`src/rtl/multicycle_control_if.sv`:
```
// rtl/multicycle_control_if.sv - control/datapath bundle for the multi-cycle MIPS sequencer
// Ports: opcode/zero/mem_ready flow datapath->controller; enables, mux selects,
// exception and debug state flow controller->datapath.
// master = controller side, slave = datapath side.
interface multicycle_control_if;
  logic [5:0] opcode;
  logic       zero;
  logic       mem_ready;
  logic       pc_write;
  logic [1:0] pc_src;
  logic       iord;
  logic       mem_read;
  logic       mem_write;
  logic       ir_write;
  logic       reg_dst;
  logic       mem_to_reg;
  logic       reg_write;
  logic       alu_src_a;
  logic [1:0] alu_src_b;
  logic [1:0] alu_op;
  logic       exception;
  logic [3:0] state;

  modport master (
    input  opcode, zero, mem_ready,
    output pc_write, pc_src, iord, mem_read, mem_write, ir_write, reg_dst,
           mem_to_reg, reg_write, alu_src_a, alu_src_b, alu_op, exception, state
  );

  modport slave (
    output opcode, zero, mem_ready,
    input  pc_write, pc_src, iord, mem_read, mem_write, ir_write, reg_dst,
           mem_to_reg, reg_write, alu_src_a, alu_src_b, alu_op, exception, state
  );
endinterface

```
`src/rtl/multicycle_control.sv`:
```
// rtl/multicycle_control.sv - Moore FSM sequencing a shared multi-cycle MIPS datapath
// Ports: clk, rst_n (sync, active low); bus (master modport): opcode, zero,
// mem_ready in; PC/IR/regfile/memory enables, mux selects, alu_op,
// exception pulse and debug state out.
module multicycle_control #(
  parameter int MEM_TIMEOUT = 16,
  parameter int CNT_W       = 5
) (
  input  logic                  clk,
  input  logic                  rst_n,
  multicycle_control_if.master  bus
);

  typedef enum logic [3:0] {
    FETCH    = 4'd0,
    DECODE   = 4'd1,
    MEM_ADDR = 4'd2,
    MEM_RD   = 4'd3,
    MEM_WB   = 4'd4,
    MEM_WR   = 4'd5,
    R_EX     = 4'd6,
    R_WB     = 4'd7,
    BRANCH   = 4'd8,
    JUMP     = 4'd9,
    ADDI_EX  = 4'd10,
    ADDI_WB  = 4'd11,
    EXC      = 4'd12
  } state_t;

  localparam logic [5:0] OP_R    = 6'd0;
  localparam logic [5:0] OP_J    = 6'd2;
  localparam logic [5:0] OP_BEQ  = 6'd4;
  localparam logic [5:0] OP_BNE  = 6'd5;
  localparam logic [5:0] OP_ADDI = 6'd8;
  localparam logic [5:0] OP_LW   = 6'd35;
  localparam logic [5:0] OP_SW   = 6'd43;

  state_t     state_q, state_d;
  logic [CNT_W-1:0] wd_cnt;
  logic       wd_limit;
  logic       mem_wait;

  logic       pc_write, iord, mem_read, mem_write, ir_write;
  logic       reg_dst, mem_to_reg, reg_write, alu_src_a, exception;
  logic [1:0] pc_src, alu_src_b, alu_op;

  // Watchdog fires on the last allowed stall cycle; mem_ready that same
  // cycle is checked first in the FSM, so a late answer still wins.
  assign wd_limit = (wd_cnt == CNT_W'(MEM_TIMEOUT - 1));
  assign mem_wait = ((state_q == FETCH) || (state_q == MEM_RD) || (state_q == MEM_WR))
                    && !bus.mem_ready;

  always_ff @(posedge clk) begin
    if (!rst_n) begin
      state_q <= FETCH;
      wd_cnt  <= '0;
    end else begin
      state_q <= state_d;
      // Only keep counting while stalled and staying put; any exit clears it.
      wd_cnt  <= (mem_wait && (state_d == state_q)) ? wd_cnt + CNT_W'(1) : '0;
    end
  end

  always_comb begin
    state_d    = state_q;
    pc_write   = 1'b0;
    pc_src     = 2'b00;
    iord       = 1'b0;
    mem_read   = 1'b0;
    mem_write  = 1'b0;
    ir_write   = 1'b0;
    reg_dst    = 1'b0;
    mem_to_reg = 1'b0;
    reg_write  = 1'b0;
    alu_src_a  = 1'b0;
    alu_src_b  = 2'b00;
    alu_op     = 2'b00;
    exception  = 1'b0;
    case (state_q)
      FETCH: begin
        mem_read  = 1'b1;
        alu_src_b = 2'b01;
        ir_write  = bus.mem_ready;
        pc_write  = bus.mem_ready;
        if (bus.mem_ready) state_d = DECODE;
        else if (wd_limit) state_d = EXC;
      end
      DECODE: begin
        alu_src_b = 2'b11;
        case (bus.opcode)
          OP_LW, OP_SW:   state_d = MEM_ADDR;
          OP_R:           state_d = R_EX;
          OP_BEQ, OP_BNE: state_d = BRANCH;
          OP_ADDI:        state_d = ADDI_EX;
          OP_J:           state_d = JUMP;
          default:        state_d = EXC;
        endcase
      end
      MEM_ADDR: begin
        alu_src_a = 1'b1;
        alu_src_b = 2'b10;
        state_d   = (bus.opcode == OP_LW) ? MEM_RD : MEM_WR;
      end
      MEM_RD: begin
        mem_read = 1'b1;
        iord     = 1'b1;
        if (bus.mem_ready) state_d = MEM_WB;
        else if (wd_limit) state_d = EXC;
      end
      MEM_WB: begin
        reg_write  = 1'b1;
        mem_to_reg = 1'b1;
        state_d    = FETCH;
      end
      MEM_WR: begin
        mem_write = 1'b1;
        iord      = 1'b1;
        if (bus.mem_ready) state_d = FETCH;
        else if (wd_limit) state_d = EXC;
      end
      R_EX: begin
        alu_src_a = 1'b1;
        alu_op    = 2'b10;
        state_d   = R_WB;
      end
      R_WB: begin
        reg_write = 1'b1;
        reg_dst   = 1'b1;
        state_d   = FETCH;
      end
      ADDI_EX: begin
        alu_src_a = 1'b1;
        alu_src_b = 2'b10;
        state_d   = ADDI_WB;
      end
      ADDI_WB: begin
        reg_write = 1'b1;
        state_d   = FETCH;
      end
      BRANCH: begin
        alu_src_a = 1'b1;
        alu_op    = 2'b01;
        pc_src    = 2'b01;
        pc_write  = ((bus.opcode == OP_BEQ) && bus.zero) ||
                    ((bus.opcode == OP_BNE) && !bus.zero);
        state_d   = FETCH;
      end
      JUMP: begin
        pc_write = 1'b1;
        pc_src   = 2'b10;
        state_d  = FETCH;
      end
      EXC: begin
        exception = 1'b1;
        pc_write  = 1'b1;
        pc_src    = 2'b11;
        state_d   = FETCH;
      end
      default: state_d = FETCH;
    endcase
  end

  assign bus.pc_write   = pc_write;
  assign bus.pc_src     = pc_src;
  assign bus.iord       = iord;
  assign bus.mem_read   = mem_read;
  assign bus.mem_write  = mem_write;
  assign bus.ir_write   = ir_write;
  assign bus.reg_dst    = reg_dst;
  assign bus.mem_to_reg = mem_to_reg;
  assign bus.reg_write  = reg_write;
  assign bus.alu_src_a  = alu_src_a;
  assign bus.alu_src_b  = alu_src_b;
  assign bus.alu_op     = alu_op;
  assign bus.exception  = exception;
  assign bus.state      = state_q;

endmodule

```
`src/flat_wrapper.sv`:
```
// flat-port wrapper written by rule: the top's interface ports become plain ports
module multicycle_control_flat 
#(
  parameter int MEM_TIMEOUT = 16,
  parameter int CNT_W       = 5
)
  (clk, rst_n, bus_opcode, bus_zero, bus_mem_ready, bus_pc_write, bus_pc_src, bus_iord, bus_mem_read, bus_mem_write, bus_ir_write, bus_reg_dst, bus_mem_to_reg, bus_reg_write, bus_alu_src_a, bus_alu_src_b, bus_alu_op, bus_exception, bus_state);
  multicycle_control_if bus_i ();
  input  logic clk;
  input  logic rst_n;
  input wire logic [$bits(bus_i.opcode)-1:0] bus_opcode;
  input wire logic [$bits(bus_i.zero)-1:0] bus_zero;
  input wire logic [$bits(bus_i.mem_ready)-1:0] bus_mem_ready;
  output wire logic [$bits(bus_i.pc_write)-1:0] bus_pc_write;
  output wire logic [$bits(bus_i.pc_src)-1:0] bus_pc_src;
  output wire logic [$bits(bus_i.iord)-1:0] bus_iord;
  output wire logic [$bits(bus_i.mem_read)-1:0] bus_mem_read;
  output wire logic [$bits(bus_i.mem_write)-1:0] bus_mem_write;
  output wire logic [$bits(bus_i.ir_write)-1:0] bus_ir_write;
  output wire logic [$bits(bus_i.reg_dst)-1:0] bus_reg_dst;
  output wire logic [$bits(bus_i.mem_to_reg)-1:0] bus_mem_to_reg;
  output wire logic [$bits(bus_i.reg_write)-1:0] bus_reg_write;
  output wire logic [$bits(bus_i.alu_src_a)-1:0] bus_alu_src_a;
  output wire logic [$bits(bus_i.alu_src_b)-1:0] bus_alu_src_b;
  output wire logic [$bits(bus_i.alu_op)-1:0] bus_alu_op;
  output wire logic [$bits(bus_i.exception)-1:0] bus_exception;
  output wire logic [$bits(bus_i.state)-1:0] bus_state;
  assign bus_i.opcode = bus_opcode;
  assign bus_i.zero = bus_zero;
  assign bus_i.mem_ready = bus_mem_ready;
  assign bus_pc_write = bus_i.pc_write;
  assign bus_pc_src = bus_i.pc_src;
  assign bus_iord = bus_i.iord;
  assign bus_mem_read = bus_i.mem_read;
  assign bus_mem_write = bus_i.mem_write;
  assign bus_ir_write = bus_i.ir_write;
  assign bus_reg_dst = bus_i.reg_dst;
  assign bus_mem_to_reg = bus_i.mem_to_reg;
  assign bus_reg_write = bus_i.reg_write;
  assign bus_alu_src_a = bus_i.alu_src_a;
  assign bus_alu_src_b = bus_i.alu_src_b;
  assign bus_alu_op = bus_i.alu_op;
  assign bus_exception = bus_i.exception;
  assign bus_state = bus_i.state;
  multicycle_control #(.MEM_TIMEOUT(MEM_TIMEOUT), .CNT_W(CNT_W)) u_core (.clk(clk), .rst_n(rst_n), .bus(bus_i));
endmodule
```
`config.mk`:
```
export PLATFORM = asap7
export DESIGN_NAME = multicycle_control_flat
export DESIGN_NICKNAME = d
export VERILOG_FILES = /design/src/rtl/multicycle_control_if.sv /design/src/rtl/multicycle_control.sv /design/src/flat_wrapper.sv
export SDC_FILE = /design/constraint.sdc
export NUM_CORES = 1
export LEC_CHECK = 0
export BUFFER_PORTS_ARGS = -buffer_cell BUFx2_ASAP7_75t_R
export CORE_UTILIZATION = 40
export CORNER = TC
export CTS_BUF_LIST = BUFx4_ASAP7_75t_R BUFx8_ASAP7_75t_R
export DETAILED_ROUTE_END_ITERATION = 6
export GPL_TIMING_DRIVEN = 0
export PLACE_DENSITY_LB_ADDON = 0.1
export SLEW_MARGIN = 20
export SYNTH_ARGS = -nofsm -noshare
export SYNTH_HDL_FRONTEND = slang
export SYNTH_SLANG_ARGS = --single-unit
```
`constraint.sdc`:
```
# times in ps, capacitances in fF
create_clock -name clk -period 310 [get_ports clk]
set_input_delay 15.5 -clock clk [delete_from_list [all_inputs] [get_ports clk]]
set_output_delay 15.5 -clock clk [all_outputs]
set_load 3 [all_outputs]
```
# Word level (Yosys, flattened, before mapping)
# Index checks and enable logic that the tools add are counted.
classes:
  reduce_logical: 20
  n_addsub: 1
  n_mux: 20
  eq_ne: 20
op_table:
  columns: ["cell", "n"]
  rows:
  - ["one-hot mux 4 bit (7 select lines)", 1]
  - ["== test 4 bit (second input constant)", 5]
  - ["one-hot mux 4 bit (5 select lines)", 1]
  - ["== test 4 x 3 -> 1 bit (second input constant)", 4]
  - ["two-way mux 4 bit", 4]
  - ["== test 6 x 3 -> 1 bit (second input constant)", 2]
  - ["== test 6 bit (second input constant)", 2]
  - ["one-hot mux 2 bit (3 select lines)", 2]
  - ["OR reduction 2 bit", 6]
  - ["two-way mux 1 bit", 9]
  - ["== test 4 x 2 -> 1 bit (second input constant)", 2]
  - ["== test 6 x 2 -> 1 bit (second input constant)", 1]
  - ["== test 6 x 4 -> 1 bit (second input constant)", 1]
  - ["zero test 6 bit", 1]
  - ["adder 5 x 1 -> 5 bit (second input constant)", 1]
  - ["== test 5 x 4 -> 1 bit (second input constant)", 1]
  - ["== test 4 x 1 -> 1 bit (second input constant)", 1]
  - ["== test 4 bit", 1]
  - ["logical AND 1 bit", 4]
  - ["zero test 4 bit", 1]
  - ["one-hot mux 2 bit (2 select lines)", 1]
  - ["OR reduction 4 bit", 1]
  - ["logical OR 1 bit", 3]
  - ["two-way mux 3 bit", 1]
  - ["other kinds (4)", 5]
word_totals:
  word_cells: 63
  reg_bits: 9
  output_inout_bits: 20

# Depth between registers and ports, before layout
# Gate-level depths: netlist of the first run.
logic_depth:
  depth_word: 7
  depth_mapped: 6
  depth_no_buf: 5

# Worst setup path after synthesis of the first run
# No wires, ideal clock.
synth_path:
  kind: "reg2reg"
  from: "reg u_core.wd_cnt[0]"
  to: "reg u_core.state_q[2] (netlist: u_core.bus.state[2])"
  arrival_time_ps: 228.7
  slack_ps: 61.6
  t_required_ps: 290.3
  path_stages_with_launch: 6
  path_cell_list: "DFFHQNx1 > OR4x1 > OR5x1 > AO21x1 > NOR2x1 > OA31x2"
synth_between:
  elab_chain_cells: 4
synth_rtl:
  columns: ["item", "line_no", "source"]
  rows:
  - ["start: declaration", "multicycle_control.sv:39", "logic [CNT_W-1:0] wd_cnt;"]
  - ["start signal: assignment", "multicycle_control.sv:60", "wd_cnt <= (mem_wait && (state_d == state_q)) ? wd_cnt + CNT_W'(1) : '0;"]
  - ["== test 5 x 4 -> 1 bit *", "multicycle_control.sv:49", "assign wd_limit = (wd_cnt == CNT_W'(MEM_TIMEOUT - 1));"]
  - ["two-way mux 4 bit *", "multicycle_control.sv:86, multicycle_control.sv:108, multicycle_control.sv:119", null]
  - ["two-way mux 4 bit, on equally long branches", "multicycle_control.sv:118, multicycle_control.sv:85, multicycle_control.sv:107", null]
  - ["one-hot mux 4 bit (7 select lines) *", "multicycle_control.sv:79", "case (state_q)"]
  - ["end signal: assignment", "multicycle_control.sv:58", "state_q <= state_d;"]
  - ["end: declaration", "multicycle_control.sv:38", "state_t state_q, state_d;"]
# Every way passes the cells marked *; elsewhere a longest branch is shown, timed or not.
# A chain may end at the register's enable or synchronous reset.

# Final worst setup path of the first run
layout_path:
  from: "reg u_core.state_q[1] (netlist: u_core.bus.state[1])"
  to: "out bus_pc_write"
layout_between:
  elab_chain_cells: 3
layout_rtl:
  columns: ["item", "line_no", "source"]
  rows:
  - ["== test 4 bit", "multicycle_control.sv:79", null]
  - ["OR reduction 2 bit (no line)", null, null]
  - ["one-hot mux 1 bit (3 select lines) *", "multicycle_control.sv:79", null]
  - ["end: declaration", "flat_wrapper.sv:14", "output wire logic [$bits(bus_i.pc_write)-1:0] bus_pc_write;"]
# Marked as above.

==> flow_results.org, run 1 <==
** Critical path
- Logic depth of the worst register-to-register path :: 5
- Register-to-register setup slack :: 52 ps
- The most critical setup path has its startpoint at u_core.bus.state[1]$_SDFF_PN0_.
- Along the worst path, the maximum fanout reaches 10.
- The endpoint identified for the worst register-to-register timing path is u_core.bus.state[2]$_SDFF_PN0_.
- Critical setup path kind :: reg -> out
- The worst register-to-register path begins at u_core.wd_cnt[0]$_SDFF_PN0_.
- Worst path required time :: 295 ps
- Crit path arrival time :: 283 ps
- CP startpoint kind :: register
- Nature of the critical path endpoint :: output pin
- Endpoint of the most critical setup path :: bus_pc_write

** Detailed routing
- The routed design has 280 um of wire.
- Drt first pass iters :: 2
- In the routed layout, each cell is associated on average with a via count of 5.81.
- Dividing the detail-routed wire length by the instance count gives 1.52 um.
- Wire length on M2 :: 103 um
- The detailed router finished its first iteration with 11 violations.
- DRC viols :: 0
- The detail route stage leaves a number of antenna-violating nets equal to 0.
- The final route contains 1,069 vias.
- Detailed routing placed a total of 20 um of wire on M4.
- M3 WL post-DR :: 143 um

** Placed design
- Routability-driven placement finished with a final weighted congestion of 0.498.
- HPWL after DPL :: 234 um
- Port buffer count :: 29

** Finish
- The post-route netlist has 56.3% of its cells at a drive strength greater than 1.
- Nets :: 155
- Area growth, synth to finish :: 29.7%
- The filler cells instantiated in the layout total 181.
- N_diodes :: 0

** CTS
- Clock latency on the worst-skew pair :: 46 ps
- Clock tree synthesis inserted a total of 3 buffers.
- Buffer type at the clock tree root :: BUFx4_ASAP7_75t_R
- TritonCTS built the clock tree.
- Post-CTS Hold Fix Bufs :: 1
- H-Tree Depth :: 1
- After clock tree synthesis, the setup repair step added 0 buffers.
- Post-cts repair resize count :: 0
- Clock Sinks :: 9
- Clock-pin slew was measured on the worst setup and hold paths at 14 ps.
- No sink is reached through more buffers than the 2 on the longest clock path.

** Power and ir drop
- Max rail drop VDD :: 4100 uV
- Power density over the cells :: 7690 mW/mm^2
- The analysis attributes to cell leakage a power of 0.0161 uW.

** Global route
- Largest net degree at the start of global routing :: 11
- Via count of the first global-routing pass :: 1,072
- The first global-routing pass estimated 473 um of wire.
- Summed over all layers, the global routing overflow is 0.
- For this run, the total global-route usage over all layers was measured as 6.18%.

** STA
- Final Skew :: 1.51 ps
- Final hold violation count :: 0
- Post-Route Setup TNS :: 0 ps
- The clock period could shrink to 299 ps.
- Slew at the pin closest to its max-slew limit :: 52.5 ps
- Setup repair after global routing left no endpoint under its margin.
- Hold is met by 10.7 ps.
- For this run, the top clock speed supported by timing is 3350 MHz.
- Crit share post-route :: 96.3%
- Headroom to the max-slew limit came out at 83.6%.
- The max-slew violation total from the final report was 0.
- Setup violations remaining at the end of the flow were counted as 0.

** Floorplan
- Initial core utilization :: 42.2%
- Standard-cell rows :: 20
- Die X-Extent :: 7.63 um
- In this run the count of I/O pins placed on the die edge is 30.
- The region available for standard cell placement spans 30.0 sq um.
- The die covers 58.2 sq um.
- The die is 7.63 um tall.

** Yosys
- Number of library cell types mapped by synthesis :: 29
- Sequential cell area fraction in the yosys report :: 20.7%
- Mapped Nets :: 120
- A synthesized cell averages 0.115 sq um.
- Number of warning messages in the yosys log :: 1
- Cell count after synthesis :: 110
- Summing every instance area after synthesis gives 12.7 sq um.
- Counting flops and latches in the post-synthesis netlist gives 9.

** Status
- Outcome :: completed

** Min path
- Class of the worst hold path :: in -> reg

** Job
- The tool flagged a number of max-cap violations equal to 0.
==> synth_stat cells <==
library cell	n	share of area [%]
OA21x2_ASAP7_75t_R	11	8.9
AND3x1_ASAP7_75t_R	10	6.9
AND2x2_ASAP7_75t_R	9	6.2
DFFHQNx1_ASAP7_75t_R	9	21
INVx1_ASAP7_75t_R	8	2.8
AO21x1_ASAP7_75t_R	5	3.4
NAND2x1_ASAP7_75t_R	5	3.4
OR2x2_ASAP7_75t_R	5	3.4
OR3x1_ASAP7_75t_R	5	3.4
XOR2x2_ASAP7_75t_R	5	6.3
AND4x1_ASAP7_75t_R	4	3.2
NOR2x1_ASAP7_75t_R	4	2.8
BUFx2_ASAP7_75t_R	3	1.7
NAND3x1_ASAP7_75t_R	3	3.8
AND2x4_ASAP7_75t_R	2	2.3
AND3x2_ASAP7_75t_R	2	1.6
AO32x1_ASAP7_75t_R	2	1.8
BUFx3_ASAP7_75t_R	2	1.4
INVx2_ASAP7_75t_R	2	0.92
NOR3x1_ASAP7_75t_R	2	2.5
OA211x2_ASAP7_75t_R	2	1.8
OA31x2_ASAP7_75t_R	2	3.4
OR4x1_ASAP7_75t_R	2	1.6
AND5x1_ASAP7_75t_R	1	0.92
AOI21x1_ASAP7_75t_R	1	0.92
INVx3_ASAP7_75t_R	1	0.57
OAI21x1_ASAP7_75t_R	1	0.92
OR5x1_ASAP7_75t_R	1	0.92
XNOR2x2_ASAP7_75t_R	1	1.3
==> cell type report <==
type / instances / area, sq um / area share [%]
buffer: 5 / 0.394 / 2.39
clock buffer: 4 / 0.408 / 2.48
inverter: 11 / 0.539 / 3.28
multi-input combinational: 85 / 9.13 / 55.5
sequential: 9 / 2.62 / 16.0
tap: 40 / 1.17 / 7.09
timing repair buffer: 30 / 2.19 / 13.3
==> cells in the final DEF (no fill, tap or decap), drive strengths merged, types with 4 or more instances in the layout <==
cell,netlist,routed
OR3,5,5
NOR2,4,4
AND3,12,12
OA21,11,11
INV,11,11
OR2,5,5
BUF,5,39
AO21,5,5
NAND2,5,5
XOR2,5,5
AND2,11,11
AND4,4,4
DFFHQN,9,9
==> sequential cells by signal, summed over array words and instances (netlist names) <==
| register | count |
|---|---|
| u_core.bus.state | 4 |
| u_core.wd_cnt | 5 |
==> critical path, stage by stage, from the launching register on <==
cell and delay (ps):
DFFHQNx1_ASAP7_75t_R 66, BUFx3_ASAP7_75t_R 37, NAND2x1_ASAP7_75t_R 19, NOR2x1_ASAP7_75t_R 19
AND2x4_ASAP7_75t_R 25, AND4x1_ASAP7_75t_R 15, OR3x1_ASAP7_75t_R 28, BUFx2_ASAP7_75t_R 24
==> per-layer routing <==
layer  share of wire, %  global-route usage (%)  up-vias
M1                    -                       -      453
M2                   37                    12.4      546
M3                   51                    13.3       48
M4                  7.1                    2.33       22
M5                  4.6                    1.88        0
M6                    0                       0        0
M7                    0                       0        -
==> through the flow <==
stage / area [sq um] / utilization, % / setup WS, ps / instances / power, uW
global route: 16.4 / 54.8 / 2.22 / 184 / 130
CTS: 16.4 / 54.8 / 10.5 / 184 / 127
global placement: 16.0 / 53.2 / 51.2 / 179 / 92.8
finish: 16.4 / 54.8 / 11.3 / 184 / 126
floorplan: 12.7 / - / 61.6 / 110 / 79.5
detailed placement: 16.0 / 53.2 / 49.2 / 179 / 93.1
==> where the power goes <==
group | switching [uW] | leakage, uW | total (uW) | internal (uW)
sequential | 2.03 | 0.00199 | 39.2 | 37.2
clock | 11.4 | 0.000477 | 34.4 | 22.9
combinational | 27.1 | 0.0136 | 52.8 | 25.8
total | 40.5 | 0.0161 | 126 | 85.9
==> cell families (layout without fill, tap and decap cells) <==
group                  after synthesis  count (layout)  share of synthesized area, %
XOR/XNOR                             6               6                          7.59
buffers and inverters               16              50                          7.36
AO/OA/AOI/OAI                       24              24                          21.3
flip-flops                           9               9                          20.7
AND/OR/NAND/NOR                     55              55                          43.1
==> worst min-delay path by stage <==
stage	endpoint	cells after the start	from	slack (ps)
finish	u_core.bus.state[1]$_SDFF_PN0_	3	rst_n	11
global route	u_core.bus.state[1]$_SDFF_PN0_	3	rst_n	11
CTS	u_core.bus.state[1]$_SDFF_PN0_	3	rst_n	11
detailed placement	u_core.bus.state[1]$_SDFF_PN0_	2	rst_n	44
global placement	u_core.bus.state[1]$_SDFF_PN0_	2	rst_n	43
floorplan	u_core.bus.state[0]$_SDFF_PN0_	1	rst_n	19
No activity file was read; power rests on OpenSTA's default activity.
==> run 2: changes to the inputs <==
--- a/config.mk
+++ b/config.mk
@@ -6,12 +6,13 @@
 export NUM_CORES = 1
 export LEC_CHECK = 0
 export BUFFER_PORTS_ARGS = -buffer_cell BUFx2_ASAP7_75t_R
+export CAP_MARGIN = 40
 export CORE_UTILIZATION = 40
 export CORNER = TC
 export CTS_BUF_LIST = BUFx4_ASAP7_75t_R BUFx8_ASAP7_75t_R
 export DETAILED_ROUTE_END_ITERATION = 6
 export GPL_TIMING_DRIVEN = 0
-export PLACE_DENSITY_LB_ADDON = 0.1
+export PLACE_DENSITY = 0.65
 export SLEW_MARGIN = 20
 export SYNTH_ARGS = -nofsm -noshare
 export SYNTH_HDL_FRONTEND = slang
==> run 2 against run 1 <==
Compared with the run above:
- sequential power about the same
- power increased by 0.15%
- critical path depth unchanged
- critical endpoint unchanged
- largest power group unchanged
==> flow_results.org, run 2 (synthesis results as in run 1) <==
** Finish
- For this run, the post-layout net count is 155.
- Layout cell share with drive strength beyond 1 :: 56.3%
- Counting flops per register, the top entry is u_core.wd_cnt.
- Leaving out fill and tap cells, the most frequent cell in the layout is BUFx2_ASAP7_75t_R.
- 0 antenna diodes ended up in the layout.
- The register with the most flip-flops in the layout has 5 of them.
- Area growth, synth to finish :: 29.7%
- Leading cell types in the layout, fill and taps excluded :: BUFx2_ASAP7_75t_R (33), OA21x2_ASAP7_75t_R (11), AND3x1_ASAP7_75t_R (10), AND2x2_ASAP7_75t_R (9), DFFHQNx1_ASAP7_75t_R (9)

** CTS
- The clock passes through at most 2 buffers.
- Clock latency on the worst-skew pair :: 47 ps
- Buffer type at the clock tree root :: BUFx4_ASAP7_75t_R
- Post-CTS clock slew at the launch and capture registers of the worst setup and hold paths :: 14 ps
- In this run, post-CTS repair resized a total of 0 instances.
- TritonCTS built the clock tree.
- H-Tree Depth :: 1
- Clock Sinks :: 9
- In this run the post-CTS setup repair buffer count came out at 0.
- Counting the buffers created by CTS gives 3.

** Global route
- Largest net degree at the start of global routing :: 11
- The via count of the first global-routing pass came to 1,084.
- After global routing the overflow that remains totals 0.
- Across every metal layer, demand over resource in global routing totals 5.93%.
- Global-route wire length before repair :: 463 um

** Power and ir drop
- Switching power summed over all nets :: 40.7 uW
- Of the total power, combinational logic draws 41.8%.
- In this run, flip-flops and latches consume 31.0% of the power.
- Leakage power total :: 0.0161 uW
- Max rail drop VDD :: 3490 uV
- Dividing total power by cell area gives a power density of 7700 mW/mm^2.
- The internal power of the cells totals 85.9 uW.
- Switching fraction of total power :: 32.2%
- The clock network accounts for 27.2% of the total power.

** Placed design
- Routability congestion estimate :: 0.490
- HPWL after DPL :: 227 um
- Port buffer count :: 29

** STA
- For the final routed database, the setup TNS stands at 0 ps.
- The max-slew violation total from the final report was 0.
- Headroom to the max-slew limit came out at 82.7%.
- Subtracting the final worst setup slack from the clock period gives 298 ps.
- Number of endpoints failing setup at the final stage :: 0
- Setup repair after global routing left no endpoint under its margin.
- F_max :: 3360 MHz
- The worst path uses 96.1% of the clock period.
- Worst Hold Margin :: 9.62 ps
- Final hold violation count :: 0
- For the pin with the worst max-slew slack, the measured transition is 55.4 ps.
- Final Skew :: 1.71 ps

** Critical path
- The critical path is of the reg -> out type.
- Tracing the worst setup path back leads to its startpoint at u_core.bus.state[1]$_SDFF_PN0_.
- Crit path arrival time :: 282 ps
- CP startpoint kind :: register
- Reg-to-reg critical path startpoint :: u_core.wd_cnt[0]$_SDFF_PN0_
- CP max FO :: 10
- The worst setup path is captured at an output pin.
- Data on the critical path is required at its endpoint by 295 ps.

** Detailed routing
- Highest routed metal layer :: M5
- For this block, the initial DRC count from the detailed router was 31.
- M4 routed wirelength :: 22 um
- DRC viols :: 0
- Using the TritonRoute via totals, the vias-per-cell ratio works out to 5.92.
- M3 WL post-DR :: 137 um
- Wire length on M2 :: 99 um
- The routed layout has 1,090 vias.
- Wires add up to 272 um.
- Once detail routing completed, the nets flagged for antenna violations numbered 0.
- Drt first pass iters :: 2
- Dividing the detail-routed wire length by the instance count gives 1.48 um.

** Min path
- The min-delay analysis places its worst path in the category in -> reg.
- The worst hold path begins at rst_n.

** Floorplan
- Top-level port count :: 30
- The die covers 58.2 sq um.
- The die is 7.63 um tall.
- Initial core utilization :: 42.2%
- Die X-Extent :: 7.63 um
- Standard-cell rows :: 20
- Total core area :: 30.0 sq um

** Status
- The run finished with clean final reports.

** Job
- Count of max-cap constraint violations :: 0
-- run 2: critical path: stages, from the launching register on --
cell and delay, ps:
DFFHQNx1_ASAP7_75t_R 65, BUFx3_ASAP7_75t_R 37, NAND2x1_ASAP7_75t_R 20, NOR2x1_ASAP7_75t_R 20
AND2x4_ASAP7_75t_R 25, AND4x1_ASAP7_75t_R 15, OR3x1_ASAP7_75t_R 28, BUFx2_ASAP7_75t_R 24
-- run 2: final timing paths --
check / end / slack (ps) / cells after the start
worst min-delay path: u_core.bus.state[0]$_SDFF_PN0_ / 10 / 3
worst max-delay path: bus_pc_write / 12 / 7
worst max register to register: u_core.bus.state[2]$_SDFF_PN0_ / 52 / 5
worst min register to register: u_core.wd_cnt[3]$_SDFF_PN0_ / 68 / 2
-- run 2: cell type report --
type | instances | area, sq um
Fill cell | 172 | 13.6
Multi-Input combinational cell | 85 | 9.13
Sequential cell | 9 | 2.62
Timing Repair Buffer | 30 | 2.19
Tap cell | 40 | 1.17
Inverter | 11 | 0.539
Clock buffer | 4 | 0.408
Buffer | 5 | 0.394
-- run 2: stage by stage --
stage | worst slack [ps] | std cells | utilization, % | cell area (sq um) | total power (uW)
global placement | 51.6 | 179 | 53.2 | 16.0 | 92.8
finish | 12.1 | 184 | 54.8 | 16.4 | 127
floorplan | 61.6 | 110 | - | 12.7 | 79.5
CTS | 13.5 | 184 | 54.8 | 16.4 | 127
global route | 4.88 | 184 | 54.8 | 16.4 | 131
detailed placement | 49.3 | 179 | 53.2 | 16.0 | 93.0
-- run 2: timing repair --
action                                 CTS  global route
hold buffers                             1             0
setup endpoints to repair                0             0
endpoints found under the hold margin    3             0
-- run 2: power groups by stage --
stage	registers (uW)	clock network (uW)	logic (uW)
floorplan	40.0	0	39.4
global placement	40.2	0	52.6
detailed placement	40.3	0	52.8
CTS	39.3	34.6	53.1
global route	39.3	36.3	55.2
finish	39.3	34.4	52.9
-- run 2: layer usage --
layer	global-route usage, %	up-vias
M3	12.7	60
M6	0	0
M5	1.52	0
M4	1.84	21
M2	12.6	556
M7	0	-
M1	-	453
==> run 3: changes to the inputs <==
--- a/config.mk
+++ b/config.mk
@@ -5,14 +5,14 @@
 export SDC_FILE = /design/constraint.sdc
 export NUM_CORES = 1
 export LEC_CHECK = 0
-export BUFFER_PORTS_ARGS = -buffer_cell BUFx2_ASAP7_75t_R
 export CAP_MARGIN = 40
+export CORE_MARGIN = 2
 export CORE_UTILIZATION = 40
 export CORNER = TC
 export CTS_BUF_LIST = BUFx4_ASAP7_75t_R BUFx8_ASAP7_75t_R
 export DETAILED_ROUTE_END_ITERATION = 6
+export DONT_BUFFER_PORTS = 1
 export GPL_TIMING_DRIVEN = 0
-export PLACE_DENSITY = 0.65
 export SLEW_MARGIN = 20
 export SYNTH_ARGS = -nofsm -noshare
 export SYNTH_HDL_FRONTEND = slang
==> run 3 against run 2 <==
Compared with the run above:
- die area rose by 59%
- setup slack improved by 1.4 ps
- sequential power about the same
- largest cell class unchanged
- highest routed layer unchanged
==> flow_results.org, run 3 (synthesis results as in run 1) <==
** Status
- The flow ran to the end, and the final reports show no timing, DRC or antenna violations.

** STA
- Post-Route Setup TNS :: 0 ps
- The worst path in the final design needs a cycle of 296 ps, including I/O delays and setup.
- F_max :: 3370 MHz
- Final Skew :: 1.82 ps
- Number of pins with negative max-slew slack in the final report :: 0
- Setup violations remaining at the end of the flow were counted as 0.
- Relative slew slack :: 82.6%
- The final hold violation count was 0.
- Setup repair after global routing left no endpoint under its margin.
- Dividing the final minimum period by the clock period gives 95.6%.
- Worst Hold Margin :: 9.61 ps
- For the pin with the worst max-slew slack, the measured transition is 55.6 ps.

** Finish
- The count of cells in the finished layout, fillers not included, comes to 158.
- The sequential cells in the finished layout cover a total of 2.62 sq um.
- Nets :: 129
- Most common cell after layout, fill and taps aside :: OA21x2_ASAP7_75t_R
- Area growth, synth to finish :: 14.8%
- At the end of the flow the core is filled with cells to 48.5%.
- Ranked by flip-flop count, first place goes to u_core.wd_cnt.
- Filler cell count in the final layout :: 177
- The number of antenna diodes in the final layout is 0.
- The top cell types in the final layout, fill and taps aside, are OA21x2_ASAP7_75t_R (11), AND3x1_ASAP7_75t_R (10), AND2x2_ASAP7_75t_R (9), DFFHQNx1_ASAP7_75t_R (9), INVx1_ASAP7_75t_R (8).
- Once layout is done, the placed cells without fillers occupy 14.6 sq um.
- Layout cell share with drive strength beyond 1 :: 46.6%
- Largest register FFs :: 5
- Multi-input gate area :: 9.13 sq um

** Critical path
- Nature of the critical path endpoint :: output pin
- STA puts the critical path data required time at 295 ps.
- Across all register-to-register paths, the minimum setup slack is 51 ps.
- Reg-to-reg critical path startpoint :: u_core.wd_cnt[0]$_SDFF_PN0_
- Launching element of the worst setup path :: u_core.bus.state[1]$_SDFF_PN0_
- The endpoint identified for the worst register-to-register timing path is u_core.bus.state[2]$_SDFF_PN0_.
- Crit path arrival time :: 281 ps
- Logic depth of the worst register-to-register path :: 5
- Of all nets on the critical path, the largest fanout is 10.
- The worst setup path is of the reg -> out kind.
- CP startpoint kind :: register

** Power and ir drop
- Max rail drop VDD :: 3410 uV
- For this design the total switching power over the nets is 38.5 uW.
- For this design the static power due to leakage is 0.0136 uW.
- Switching fraction of total power :: 32.6%
- Combinational group share of total power :: 37.0%
- Sequential share of power :: 33.1%
- The clock network is responsible for 29.9% of the overall power.
- Internal power :: 79.7 uW
- Dividing total power by cell area gives a power density of 8110 mW/mm^2.

** CTS
- Num CTS Buffers :: 3
- H-Tree Depth :: 1
- At the later pin of the worst-skew pair, clock insertion delay measures 47 ps.
- The clock passes through at most 2 buffers.
- Clock tree synthesis found a total of 9 sinks.
- Clock-pin slew was measured on the worst setup and hold paths at 15 ps.
- In this run the clock root is driven by a BUFx4_ASAP7_75t_R.
- TritonCTS built the clock tree.

** Detailed routing
- Vias :: 1,008
- After detailed routing, the average wire length per cell comes to 1.87 um.
- The first detailed-routing pass took 2 iterations.
- The detail route stage leaves a number of antenna-violating nets equal to 0.
- DRC viols :: 0
- Using the TritonRoute via totals, the vias-per-cell ratio works out to 6.38.
- Routed WL :: 295 um
- The detailed router finished its first iteration with 11 violations.

** Placed design
- The HPWL after detailed placement is 241 um.
- Number of placed cells counting well taps :: 150
- Routability congestion estimate :: 0.492
- Port buffer count :: 0
- After detailed placement, the total cell area comes to 13.9 sq um.

** Min path
- The path with the worst hold slack has its endpoint at u_core.bus.state[0]$_SDFF_PN0_.
- Class of the worst hold path :: in -> reg
- The worst hold path passes through 3 cells.
- The startpoint identified for the worst hold timing path is rst_n.

** Job
- Across the run, the number of max-cap violations was 0.

** Floorplan
- Once the floorplan was initialized, standard cells occupied 42.2% of the core.
- The die covers 92.8 sq um.
- Standard-cell rows :: 20
- Die X-Extent :: 9.63 um
- Top-level port count :: 30
- Die Y :: 9.63 um
- The total area inside the core boundary comes to 30.0 sq um.

** Global route
- Entering global routing, the biggest net connects 11 pins.
- Via count of the first global-routing pass :: 992
- Aggregate global-route resource usage :: 3.94%
- Global-route wire length before repair :: 470 um
- Overflow left after global routing :: 0
-- run 3: changes by cell type in the layout (fill, tap and decap cells not counted), sizes merged --
cell	before	now
BUF	39	13
-- run 3: final cells by class --
cell class	instances	area share [%]
Multi-Input combinational cell	85	62.7
Sequential cell	9	18.0
Tap cell	40	8.01
Inverter	11	3.70
Clock buffer	4	2.80
Buffer	5	2.70
Timing Repair Buffer	4	2.10
-- run 3: metrics by stage --
stage | setup slack (ps) | total power [uW]
global placement | 50.9 | 83.3
finish | 13.6 | 118
floorplan | 61.6 | 79.5
detailed placement | 49.4 | 83.5
CTS | 3.59 | 119
global route | 6.88 | 122
-- run 3: how the worst max path moves through the flow --
stage	end	slack, ps
4_1_cts	bus_pc_write	4
3_3_place_gp	u_core.bus.state[2]$_SDFF_PN0_	51
3_5_place_dp	u_core.bus.state[2]$_SDFF_PN0_	49
5_1_grt	bus_pc_write	7
2_1_floorplan	u_core.bus.state[2]$_SDFF_PN0_	62
6_report	bus_pc_write	14
-- run 3: power by group through the flow --
stage | registers (uW) | clock network (uW) | logic (uW)
final | 39.1 | 35.3 | 43.8
after global placement | 40.2 | 0 | 43.1
after CTS | 39.2 | 35.2 | 44.2
after floorplan | 40.0 | 0 | 39.4
after global routing | 39.2 | 37.3 | 45.8
after detailed placement | 40.2 | 0 | 43.3
-- run 3: what timing repair did --
action / CTS / global route
setup buffers: 0 / 1
setup endpoints to repair: 0 / 1
gates resized for setup: 0 / 0
hold endpoints to repair: 8 / 0
hold buffers: 3 / 0
-- run 3: critical path, stage by stage, from the launching register on --
cell and delay (ps):
DFFHQNx1_ASAP7_75t_R 59, BUFx3_ASAP7_75t_R 33, NAND2x1_ASAP7_75t_R 19, NOR2x1_ASAP7_75t_R 28, AND2x4_ASAP7_75t_R 33, AND4x1_ASAP7_75t_R 18
OR3x1_ASAP7_75t_R 40
-- run 3: metal layers --
metal  GRT usage [%]  wire, um
M7                 0         0
M2              7.04        90
M6                 0         0
M4              1.92        37
M3              7.84       134
M5              2.54        32
